`config.mk`:
```
export PLATFORM = ihp-sg13g2
export DESIGN_NAME = seq_playback_ctrl
export DESIGN_NICKNAME = d
export VERILOG_FILES = /design/src/rtl/seq_playback_ctrl.sv
export SDC_FILE = /design/constraint.sdc
export NUM_CORES = 1
export LEC_CHECK = 0
export ABC_AREA = 1
export BUFFER_PORTS_ARGS = -buffer_cell sg13g2_buf_2
export CAP_MARGIN = 20
export CORE_MARGIN = 20
export CORE_UTILIZATION = 54
export CTS_CLUSTER_DIAMETER = 150
export CTS_CLUSTER_SIZE = 6
export DETAILED_ROUTE_END_ITERATION = 8
export GPL_TIMING_DRIVEN = 1
export HOLD_SLACK_MARGIN = 0.1
export PLACE_DENSITY = 0.78
export SLEW_MARGIN = 10
export SYNTH_ARGS = -nofsm -noshare
export SYNTH_HDL_FRONTEND = slang
export SYNTH_SLANG_ARGS = --single-unit
```
`constraint.sdc`:
```
create_clock -name CLK_50 -period 1.8 [get_ports CLK_50]
set_clock_uncertainty 0.05 [all_clocks]
set_input_delay 0.09 -clock CLK_50 [delete_from_list [all_inputs] [get_ports CLK_50]]
set_output_delay 0.09 -clock CLK_50 [all_outputs]
set_load 0.02 [all_outputs]
```
`src/rtl/seq_playback_ctrl.sv`:
```
`default_nettype none
// ============================================================================
// Module      : seq_playback_ctrl
// Description : Sequence selection from pushbuttons, tag-RAM lookup and
//               tempo-paced pattern-ROM stepping with loop/stop at end marker.
// Revision    : 1.0 - initial release
// ============================================================================
module seq_playback_ctrl #(
    parameter int ADDR_W   = 10,
    parameter int SEQ_W    = 6,
    parameter int TICK_DIV = 2500000
) (
    input  logic              CLK_50,
    input  logic              reset,
    input  logic              pb_seq_up,
    input  logic              pb_seq_dn,
    input  logic              start,
    input  logic              stop,
    input  logic              loop_en,
    output logic [SEQ_W:0]    tag_addr,
    input  logic [31:0]       tag_q,
    output logic [ADDR_W-1:0] rom_addr,
    input  logic [15:0]       rom_q,
    output logic [SEQ_W-1:0]  seq_num,
    output logic [9:0]        led_data,
    output logic              busy,
    output logic              step_pulse,
    output logic              done,
    output logic              tag_err
);

    localparam int c_CNT_W = (TICK_DIV > 1) ? $clog2(TICK_DIV) : 1;
    localparam logic [c_CNT_W-1:0] c_TICK_LAST = c_CNT_W'(TICK_DIV - 1);

    typedef enum logic [2:0] {
        S_IDLE      = 3'd0,
        S_TAG_RD    = 3'd1,
        S_TAG_W1    = 3'd2,
        S_TAG_W2    = 3'd3,
        S_TAG_CHK   = 3'd4,
        S_WAIT_TICK = 3'd5,
        S_ROM_W     = 3'd6,
        S_ROM_CHK   = 3'd7
    } state_t;

    state_t              r_state;
    state_t              w_next_state;
    logic [c_CNT_W-1:0]  r_tick_cnt;
    logic                w_tick;
    logic                r_up_hist;
    logic                r_dn_hist;
    logic                w_up_edge;
    logic                w_dn_edge;
    logic                w_press_up;
    logic                w_press_dn;
    logic                w_press;
    logic [SEQ_W-1:0]    r_seq_num;
    logic [SEQ_W:0]      r_tag_addr;
    logic [ADDR_W-1:0]   r_rom_addr;
    logic [ADDR_W-1:0]   r_start_addr;
    logic [9:0]          r_led_data;
    logic                w_tag_load;
    logic                w_rom_load_tag;
    logic                w_rom_load_start;
    logic                w_rom_inc;
    logic                w_step;
    logic                w_done;
    logic                w_tag_err;
    logic                w_unused;

    assign w_unused = ^{tag_q[30:ADDR_W], rom_q[5:2]};

    assign w_tick     = (r_tick_cnt == c_TICK_LAST);
    assign w_up_edge  = r_up_hist & ~pb_seq_up;
    assign w_dn_edge  = r_dn_hist & ~pb_seq_dn;
    // Edges on both buttons in the same cycle cancel out.
    assign w_press_up = w_up_edge & ~w_dn_edge;
    assign w_press_dn = w_dn_edge & ~w_up_edge;
    assign w_press    = w_press_up | w_press_dn;

    always_comb begin
        w_next_state     = r_state;
        w_tag_load       = 1'b0;
        w_rom_load_tag   = 1'b0;
        w_rom_load_start = 1'b0;
        w_rom_inc        = 1'b0;
        w_step           = 1'b0;
        w_done           = 1'b0;
        w_tag_err        = 1'b0;
        if (r_state != S_IDLE && stop) begin
            w_next_state = S_IDLE;
        end else if (r_state != S_IDLE && w_press) begin
            w_next_state = S_TAG_RD;
        end else begin
            case (r_state)
                S_IDLE: begin
                    if (start && !w_press) w_next_state = S_TAG_RD;
                end
                S_TAG_RD: begin
                    w_tag_load   = 1'b1;
                    w_next_state = S_TAG_W1;
                end
                S_TAG_W1:  w_next_state = S_TAG_W2;
                S_TAG_W2:  w_next_state = S_TAG_CHK;
                S_TAG_CHK: begin
                    if (!tag_q[31]) begin
                        w_tag_err    = 1'b1;
                        w_next_state = S_IDLE;
                    end else begin
                        w_rom_load_tag = 1'b1;
                        w_next_state   = S_WAIT_TICK;
                    end
                end
                S_WAIT_TICK: begin
                    if (w_tick) w_next_state = S_ROM_W;
                end
                S_ROM_W:   w_next_state = S_ROM_CHK;
                S_ROM_CHK: begin
                    w_step = 1'b1;
                    if (rom_q[1:0] == 2'b11) begin
                        if (loop_en) begin
                            w_rom_load_start = 1'b1;
                            w_next_state     = S_WAIT_TICK;
                        end else begin
                            w_done       = 1'b1;
                            w_next_state = S_IDLE;
                        end
                    end else begin
                        w_rom_inc    = 1'b1;
                        w_next_state = S_WAIT_TICK;
                    end
                end
                default: w_next_state = S_IDLE;
            endcase
        end
    end

    always_ff @(posedge CLK_50) begin
        if (reset) begin
            r_state      <= S_IDLE;
            r_tick_cnt   <= '0;
            r_up_hist    <= 1'b1;
            r_dn_hist    <= 1'b1;
            r_seq_num    <= '0;
            r_tag_addr   <= '0;
            r_rom_addr   <= '0;
            r_start_addr <= '0;
            r_led_data   <= '0;
        end else begin
            r_state    <= w_next_state;
            r_tick_cnt <= w_tick ? '0 : r_tick_cnt + c_CNT_W'(1);
            r_up_hist  <= pb_seq_up;
            r_dn_hist  <= pb_seq_dn;
            if (w_press_up) begin
                r_seq_num <= r_seq_num + SEQ_W'(1);
            end else if (w_press_dn) begin
                r_seq_num <= r_seq_num - SEQ_W'(1);
            end
            if (w_tag_load) r_tag_addr <= {1'b0, r_seq_num};
            if (w_rom_load_tag) begin
                r_start_addr <= tag_q[ADDR_W-1:0];
                r_rom_addr   <= tag_q[ADDR_W-1:0];
            end else if (w_rom_load_start) begin
                r_rom_addr <= r_start_addr;
            end else if (w_rom_inc) begin
                r_rom_addr <= r_rom_addr + ADDR_W'(1);
            end
            if (w_step) r_led_data <= rom_q[15:6];
        end
    end

    assign tag_addr   = r_tag_addr;
    assign rom_addr   = r_rom_addr;
    assign seq_num    = r_seq_num;
    assign led_data   = r_led_data;
    assign busy       = (r_state != S_IDLE);
    assign step_pulse = w_step;
    assign done       = w_done;
    assign tag_err    = w_tag_err;

endmodule
`default_nettype wire

```
After elaboration in Yosys (flattened, before gate mapping)
Cells that the tools add are included.

word-level totals
  bits in registers = 69
  bits of input ports = 55
  output and inout bits = 37
  word-level logic and storage cells = 89

operators by class
  add/sub/neg operators = 4
  eq/ne operators = 13
  mux-type cells = 40
  bitwise logic cells = 9
  reductions and logical operators = 13

operators by type and width
  kind                                                                   number
  10-bit two-way mux                                                     3
  1-bit two-way mux                                                      29
  3-bit one-hot mux with 8 select lines                                  1
  22-bit by 1-bit adder with 22-bit output, second input constant        1
  22-bit equality test, second input constant                            1
  3-bit two-way mux                                                      5
  3-bit equality test, second input constant                             4
  6-bit two-way mux                                                      2
  10-bit by 1-bit adder with 10-bit output, second input constant        1
  6-bit by 1-bit adder with 6-bit output, second input constant          1
  3-bit by 2-bit equality test with 1-bit output, second input constant  2
  3-bit != test, second input constant                                   2
  3-bit nonzero test                                                     2
  6-bit by 1-bit subtractor with 6-bit output, second input constant     1
  1-bit AND                                                              4
  2-bit != test, second input constant                                   2
  1-bit inverter                                                         4
  2-bit AND reduction                                                    2
  2-bit OR reduction                                                     2
  3-bit by 1-bit equality test with 1-bit output, second input constant  1
  1-bit logical AND                                                      3
  3-bit logical NOT                                                      1
  3-bit OR reduction                                                     1
  2-bit equality test, second input constant                             1
  other kinds (3)                                                        3

Depth between registers and ports, before layout
Gate-level depths: netlist (run 1).

  word-level depth = 11
  mapped depth = 14

Least setup slack after synthesis (run 1)
No wires, ideal clock.

  kind = flip-flop to flip-flop
  start point = reg r_dn_hist
  end point = reg r_rom_addr[6] (netlist: rom_addr[6])
  library setup time = 0.126 ns
  arrival = 1.323 ns
  data required time = 1.624 ns
  slack = 0.301 ns
  cell stages (with the launch flop) = 13
  path buffers = 2
  period minus slack after synthesis = 1.499 ns
  cell sequence = dfrbpq_1 -> inv_1 -> o21ai_1 -> buf_2 -> nand2_2 -> a21oi_2 -> nand2_2 -> inv_1 -> nand4_1 -> buf_2 -> o21ai_1 -> nand3_1 -> a21oi_1

between the ends
  word-level cells in the longest chain between the ends = 9

RTL lines
  what                      line  text
  start: declaration        51    logic r_dn_hist;
  start signal: assignment  153   r_dn_hist <= pb_seq_dn;
  1-bit AND (*)             75    assign w_dn_edge = r_dn_hist & ~pb_seq_dn;
  1-bit inverter            77    assign w_press_up = w_up_edge & ~w_dn_edge;
  1-bit AND                 77
  1-bit bitwise OR (*)      79    assign w_press = w_press_up | w_press_dn;
  1-bit logical AND (*)     92    end else if (r_state != S_IDLE && w_press) begin
  1-bit two-way mux         92
  1-bit two-way mux         90    if (r_state != S_IDLE && stop) begin
  10-bit two-way mux        163   end else if (w_rom_load_start) begin
  10-bit two-way mux        160   if (w_rom_load_tag) begin
  end signal: assignment    162   r_rom_addr <= tag_q[ADDR_W-1:0];
  end signal: assignment    164   r_rom_addr <= r_start_addr;
  end signal: assignment    166   r_rom_addr <= r_rom_addr + ADDR_W'(1);
  end: declaration          59    logic [ADDR_W-1:0] r_rom_addr;

Every way passes the cells marked *; elsewhere a longest branch is shown, timed or not.
A chain may end at the register's enable or synchronous reset.

Worst setup path after layout (run 1)
  start point = reg r_state[0]
  end point = reg r_rom_addr[5] (netlist: rom_addr[5])

between the ends
  word-level cells in the longest chain between the ends = 6

RTL lines
  what                                                       line        text
  start: declaration                                         46          state_t r_state;
  start signal: assignment                                   150         r_state <= w_next_state;
  3-bit equality test or 3-bit nonzero test (tied branches)  95, 90, 92
  1-bit two-way mux or 1-bit logical AND (tied branches)     95, 92
  1-bit two-way mux                                          92
  1-bit two-way mux                                          90
  10-bit two-way mux                                         163
  10-bit two-way mux                                         160

Parallel ways exist; a longest one is shown, timed or not.

==> metrics.csv, run 1 <==
stage,metric,value,unit
floorplanning,Die Ht,148.2,um
min_path,Hold Path Class,input pin to flip-flop,
clock_tree,worst skew pair latency,0.33,ns
finish,Layout Area Growth over Synthesis,33.43,%
clock_tree,Clock transition at path regs,0.03,ns
sta,fin crit period,1.672,ns
floorplanning,Core Area,0.01102,mm^2
clock_tree,H-tree depth,4,
detailed_routing,detailed-route via count,3336,
grt,largest net degree at the start of global routing,17,
floorplanning,DIE AREA,0.02197,mm^2
status,violated checks,fanout limit,
sta,max-fanout violation count,1,
setup_path,Worst Path Required,1.96,ns
grt,vias in the first global route,3297,
floorplanning,Die Wd,148.2,um
detailed_routing,Pre-antenna DRT Iters,4,
floorplanning,n_taps,0,
pwr,P per Cell Area,417.4,mW/mm^2
clock_tree,Clock Sinks,69,
synthesis,ys flop type,dfrbpq_1,
detailed_routing,Routed WL,12510,um
setup_path,crit-path max FO,5,
finish,diode count,0,
setup_path,R2R setup slack,0.13,ns
pwr,P_sw,0.5971,mW
pwr,Sw Share,0.1696,
detailed_routing,drt via density,5.338,
synthesis,cells after synthesis,422,
synthesis,Yosys cell types,28,
floorplanning,Starting Density,0.5737,
synthesis,Synth top area share,0.5346,
clock_tree,root buffer cell,buf_4,
synthesis,leading area contributor after synthesis,dfrbpq_1,
detailed_routing,drc violations,0,
synthesis,YS warnings,1,
synthesis,ranking of synthesized cells by area,"dfrbpq_1 53%, a21oi_1 8.2%, nand2_1 6.2%, nor2_1 4.9%, o21ai_1 4.9%",
sta,fin crit share,0.9288,
sta,Final WS setup,0.1282,ns
setup_path,Worst Setup Start Kind,flip-flop,
detailed_routing,Metal2 WL,7085,um
sta,worst-margin pin slew,0.3328,ns
sta,max-slew violations,0,
job,# Max-Cap Violations,0,
detailed_routing,Metal4 Routed Length,379,um
setup_path,crit path DAT,1.83,ns
pwr,Tot Pwr,3.521,mW
sta,Post-Route Setup TNS,0,ns
clock_tree,Num CTS Buffers,17,
finish,cell area after layout,0.008437,mm^2
sta,Finish-stage setup viols,0,
grt,initial antenna violation count,0,
sta,fmax,0.5981,GHz
pwr,Logic pwr share,0.074,
synthesis,post-synthesis cell area,0.006323,mm^2
setup_path,Crit Path Class,flip-flop to flip-flop,
synthesis,sequential share of the synthesized area,0.5346,
sta,Rel. slew slack,0.8673,
place,dpl ws,0.1356,ns
place,HPWL after DPL,9349,um
finish,Final Util,0.7654,
floorplanning,row count,27,
place,IO buf count,65,
place,GPL Wtd Cong,0.5277,
sta,final hold violations,0,
pwr,Pleak,210.4,nW
finish,nets,671,
floorplanning,I/O pins,92,
grt,grt total ovfl,0,
clock_tree,clk buf depth,2,
pwr,worst-case vdd ir drop,0.004244,V
detailed_routing,initial drt markers,201,
setup_path,CP Capture Type,flip-flop,
place,placed inst area,0.007486,mm^2
detailed_routing,Metal3 WL,5047,um
pwr,Seq pwr share,0.610,
pwr,clock network power share,0.315,
status,status,"complete, but fails checks",
grt,Total GRT Usage,0.07955,
detailed_routing,drt wl/cell,20.02,um
clock_tree,CTS tree,built,
synthesis,Mean Syn Cell Area,14.98,um^2
detailed_routing,Detail Route Antenna Nets,0,
grt,first-pass GRT wire length,19760,um
synthesis,Yosys reg bits,69,
pwr,Power Internal,2.924,mW
finish,share of cells above drive strength 1,0.1536,
[sequential cells by signal (all words and copies together) (netlist names), 3 cells and up]
signal and flops:
led_data 10, r_start_addr 10, r_state 3, r_tick_cnt 22
rom_addr 10, seq_num 6, tag_addr 6
[power groups by stage]
stage | Clock, mW | Sequential, mW | Combinational (mW)
6_report | 1.11 | 2.15 | 0.261
3_3_place_gp | 0 | 2.17 | 0.210
2_1_floorplan | 0 | 2.18 | 0.123
3_5_place_dp | 0 | 2.17 | 0.216
4_1_cts | 1.13 | 2.15 | 0.256
5_1_grt | 1.20 | 2.15 | 0.292
[what timing repair did]
item,4_1_cts,5_1_grt
endpoints found under the hold margin,44,0
hold buffers,27,0
setup endpoints to repair,0,4
setup buffers,0,5
resized for setup,0,2
[worst max-delay path, cell delays in order (launching register included)]
cell and delay (ns):
dfrbpq_1 0.22, nor2_1 0.12, nand2_1 0.17, a21oi_2 0.15, nand2_2 0.08, inv_1 0.06, nand4_1 0.25, nand2_1 0.20
a22oi_1 0.09, nor2b_1 0.07, a21oi_1 0.07
[cells by family (layout without fill, tap and decap cells)]
kind of cell    Yosys count  in the layout  share of synthesized area
flops                    69             69                     0.5346
other cells               2             70                   0.002296
simple gates            168            168                     0.2221
compound gates          102            102                     0.1506
xor+xnor                 11             11                    0.02525
buf+inv                  70            205                    0.06514
[layout make-up]
| class | count | area [um^2] |
|---|---|---|
| Fill cell | 494 | 2586 |
| Timing Repair Buffer | 121 | 1252 |
| Tie cell | 70 | 508.0 |
| Clock inverter | 11 | 59.88 |
| Clock buffer | 17 | 391.9 |
| Multi-Input combinational cell | 281 | 2538 |
| Inverter | 56 | 306.6 |
| Sequential cell | 69 | 3380 |
[per-stage QoR]
step	hold slack, ns	std cells
6_report	0.1669	625
5_1_grt	0.1767	625
4_1_cts	0.1487	620
3_5_place_dp	0.2211	565
3_3_place_gp	0.2202	565
2_1_floorplan	0.1368	490
[layout by cell type, fill, tap and decap left out, types with 2 or more instances in the layout]
cell,instances
a21oi_1,57
a22oi_1,8
nand2b_1,9
o21ai_1,34
nor2b_1,10
nor4_2,2
nor3_2,3
nand3_1,6
nand2_1,54
nor2_1,43
nand4_1,7
buf_2,67
a21o_1,2
dfrbpq_1,69
xnor2_1,9
buf_4,2
buf_1,26
dlygate4sd3_1,27
buf_8,16
nand2_2,2
inv_1,66
and2_1,2
nor3_1,26
tiehi,69
xor2_1,2
[layer usage]
layer	GRT usage	share of wire
Metal5	0	0
Metal3	0.1151	0.40
Metal2	0.2152	0.57
Metal4	0.0004245	0.030
[synthesized netlist by cell type, types with 3 or more instances]
cell type	n
nand2b_1	9
xnor2_1	9
nand4_1	7
nor3_1	26
inv_1	55
nor2b_1	10
dfrbpq_1	69
nor3_2	3
nand3_1	6
nor2_1	43
buf_1	12
o21ai_1	34
nand2_1	54
a21oi_1	57
nor4_1	3
a22oi_1	8
[final timing paths]
path / from / end / cells after the start
worst max register to register: r_state[0]$_SDFFE_PP0P_ / rom_addr[5]$_SDFFE_PP0P_ / 10
worst max-delay path: r_state[0]$_SDFFE_PP0P_ / rom_addr[5]$_SDFFE_PP0P_ / 10
worst min-delay path: loop_en / r_state[2]$_SDFFE_PP0P_ / 7
worst min register to register: tag_addr[2]$_SDFFE_PP0P_ / tag_addr[2]$_SDFFE_PP0P_ / 2
Power figures use the tool's default switching activity.
==> inputs of run 2 (changes only) <==
- CAP_MARGIN: 20 -> unset
- CORE_UTILIZATION: 54 -> 40
- PLACE_DENSITY: 0.78 -> 0.59
==> run 2 against run 1 <==
Compared with the run above:
- the run still ends with fanout limit unresolved
- core utilization is 21 points lower
- sequential share of layout area is 0.24 points lower
- register-to-register slack barely moved
- routed wire length is 3.9% lower
- clock-buffer cell count unchanged
- total power up 0.42%
- sequential power about the same
- hold slack worse by 0.022 ns
- combinational power hardly changed
- flip-flop and latch count unchanged
==> metrics.csv, run 2 (same netlist as run 1, synthesis figures left out) <==
stage,metric,value,unit,change
place,HPWL after DPL,9125,um,was 9349 um
pwr,clock network power share,0.320,,was 0.315
sta,max-fanout violation count,1,,unchanged
floorplanning,row count,32,,was 27
grt,first-pass GRT wire length,19660,um,was 19760 um
finish,share of cells above drive strength 1,0.1540,,was 0.1536
sta,Rel. slew slack,0.8715,,was 0.8673
pwr,Logic pwr share,0.073,,was 0.074
detailed_routing,initial drt markers,104,,was 201
finish,fillers,871,,was 494
setup_path,crit-path max FO,7,,was 5
detailed_routing,Pre-antenna DRT Iters,4,,unchanged
pwr,worst-case vdd ir drop,0.004938,V,was 0.004244 V
place,Placed Cells,570,,was 565
setup_path,crit path DAT,1.85,ns,was 1.83 ns
setup_path,CP Capture Type,flip-flop,,unchanged
detailed_routing,Routed WL,12030,um,was 12510 um
sta,Post-Route Setup TNS,0,ns,unchanged
sta,Final WS setup,0.1190,ns,was 0.1282 ns
floorplanning,Die Wd,165.7,um,was 148.2 um
place,IO buf count,65,,unchanged
sta,max-slew violations,0,,unchanged
grt,grt total ovfl,0,,unchanged
clock_tree,Num CTS Buffers,17,,unchanged
finish,max FFs per register,22,,unchanged
setup_path,"most used cell, CP",dlygate4sd3_1,,was nand2_1
status,status,"complete, but fails checks",,unchanged
floorplanning,DIE AREA,0.02747,mm^2,was 0.02197 mm^2
grt,largest net degree at the start of global routing,17,,unchanged
floorplanning,Die Ht,165.7,um,was 148.2 um
detailed_routing,drt via density,5.037,,was 5.338
floorplanning,Starting Density,0.4173,,was 0.5737
finish,Layout Area Growth over Synthesis,34.23,%,was 33.43%
setup_path,Worst Path Buf+Inv,5,,was 1
pwr,P per Cell Area,416.6,mW/mm^2,was 417.4 mW/mm^2
clock_tree,Clock transition at path regs,0.03,ns,about the same
setup_path,Worst Setup Start Kind,input pin,,was flip-flop
min_path,Hold Path Class,input pin to flip-flop,,unchanged
clock_tree,H-tree depth,4,,unchanged
finish,nets,676,,was 671
clock_tree,worst skew pair latency,0.33,ns,about the same
place,GPL Wtd Cong,0.5532,,was 0.5277
detailed_routing,drt wl/cell,19.10,um,was 20.02 um
grt,vias in the first global route,3259,,was 3297
detailed_routing,Detail Route Antenna Nets,0,,unchanged
setup_path,max incr delay on CP,0.38,ns,was 0.25 ns
place,dpl ws,0.1818,ns,was 0.1356 ns
sta,RSZ-0062 raised after global routing,true,,
sta,worst-margin pin slew,0.3221,ns,was 0.3328 ns
clock_tree,clk buf depth,2,,unchanged
clock_tree,Clock Sinks,69,,unchanged
setup_path,worst-path cell chain,"dlygate4sd3_1, buf_2, o21ai_1, nand2_2, buf_1, inv_1, a21oi_1, nand2b_1, nor4_1, nor3_1, dlygate4sd3_1",,"was nor2_1, nand2_1, a21oi_2, nand2_2, inv_1, nand4_1, nand2_1, a22oi_1, nor2b_1, a21oi_1"
floorplanning,I/O pins,92,,unchanged
clock_tree,CTS tree,built,,unchanged
pwr,P_sw,0.6087,mW,was 0.5971 mW
setup_path,Worst Path Required,1.97,ns,was 1.96 ns
grt,Total GRT Usage,0.06168,,was 0.07955
job,# Max-Cap Violations,0,,unchanged
status,violated checks,fanout limit,,unchanged
setup_path,Crit Path Class,input pin to flip-flop,,was flip-flop to flip-flop
setup_path,crit-path leading delay family,buffers and inverters,,was simple AND/OR/NAND/NOR gates
pwr,Seq pwr share,0.607,,was 0.610
sta,Finish-stage setup viols,0,,unchanged
pwr,Power Internal,2.927,mW,was 2.924 mW
finish,largest register by flop count,r_tick_cnt,,unchanged
floorplanning,n_taps,0,,unchanged
detailed_routing,detailed-route via count,3173,,was 3336
finish,"non-filler cells, final",630,,was 625
finish,most frequent cells in the layout,"69 x dfrbpq_1, 69 x tiehi, 67 x buf_2, 66 x inv_1, 57 x a21oi_1",,unchanged
pwr,Pleak,455.5,nW,was 210.4 nW
finish,diode count,0,,unchanged
detailed_routing,drc violations,0,,unchanged
pwr,Sw Share,0.1721,,was 0.1696
sta,fin crit period,1.681,ns,was 1.672 ns
sta,fin crit share,0.9339,,was 0.9288
floorplanning,Core Area,0.01515,mm^2,was 0.01102 mm^2
setup_path,CP max stage cell,dlygate4sd3_1,,was nand4_1
sta,fmax,0.5949,GHz,was 0.5981 GHz
grt,initial antenna violation count,0,,unchanged
place,placed inst area,0.007530,mm^2,was 0.007486 mm^2
setup_path,R2R setup slack,0.14,ns,was 0.13 ns
sta,final hold violations,0,,unchanged
finish,cell area after layout,0.008488,mm^2,was 0.008437 mm^2
clock_tree,root buffer cell,buf_4,,unchanged
[run 2: changes by cell type in the layout (fill, tap and decap cells not counted)]
cell | previous run | this run
buf_4 | 2 | 4
dlygate4sd3_1 | 27 | 29
buf_1 | 26 | 27
nor2_1 | 43 | 42
nor2_2 | 0 | 1
nor4_2 | 2 | 0
nor4_1 | 1 | 3
[run 2: area by class of cell]
cell class	instances	area, um^2	share of cell area
clock buffer	17	391.9	0.04617
clock inverter	11	59.88	0.007054
inverter	56	306.6	0.03613
multi-input combinational	281	2520	0.2969
sequential	69	3380	0.3982
tie	70	508.0	0.05985
timing repair buffer	126	1321	0.1556
[run 2: worst reg2reg max path: stages, from the launching register on]
cell and delay, ns:
dfrbpq_1 0.17, inv_1 0.04, o21ai_1 0.17, nand2_2 0.09, buf_1 0.15, inv_1 0.10, a21oi_1 0.10, nand2b_1 0.11
nor4_1 0.12, nor3_1 0.06, dlygate4sd3_1 0.38
[run 2: per-stage QoR]
| step | hold WS [ns] | power [mW] | util |
|---|---|---|---|
| after floorplan | 0.1368 | 2.301 | - |
| after global placement | 0.2225 | 2.383 | 0.4969 |
| after detailed placement | 0.2284 | 2.386 | 0.4969 |
| after CTS | 0.1420 | 3.570 | 0.5580 |
| after global routing | 0.1743 | 3.675 | 0.5601 |
| final | 0.1453 | 3.536 | 0.5601 |
[run 2: layer usage]
layer,track usage,routed length (um)
Metal5,0,0
Metal4,0,164
Metal3,0.1002,5318
Metal2,0.1525,6548
[run 2: timing repair]
| item | CTS | global route |
|---|---|---|
| setup buffers | 0 | 3 |
| endpoints found under the hold margin | 45 | 0 |
| hold buffers | 29 | 0 |
| setup endpoints to repair | 0 | 2 |
| resized for setup | 0 | 1 |
[run 2: final timing paths]
kind	from	endpoint	cells after the start
worst max-delay path	pb_seq_dn	r_state[0]$_SDFFE_PP0P_	11
worst max register to register	r_dn_hist$_SDFF_PP1_	r_state[0]$_SDFFE_PP0P_	10
worst min-delay path	loop_en	r_state[2]$_SDFFE_PP0P_	7
worst min register to register	led_data[5]$_SDFFE_PP0P_	led_data[5]$_SDFFE_PP0P_	2
[run 2: power by group through the flow]
stage / clock, mW / combinational, mW / sequential [mW]
2_1_floorplan: 0 / 0.123 / 2.18
3_3_place_gp: 0 / 0.216 / 2.17
3_5_place_dp: 0 / 0.218 / 2.17
4_1_cts: 1.17 / 0.259 / 2.15
5_1_grt: 1.24 / 0.288 / 2.15
6_report: 1.13 / 0.259 / 2.15
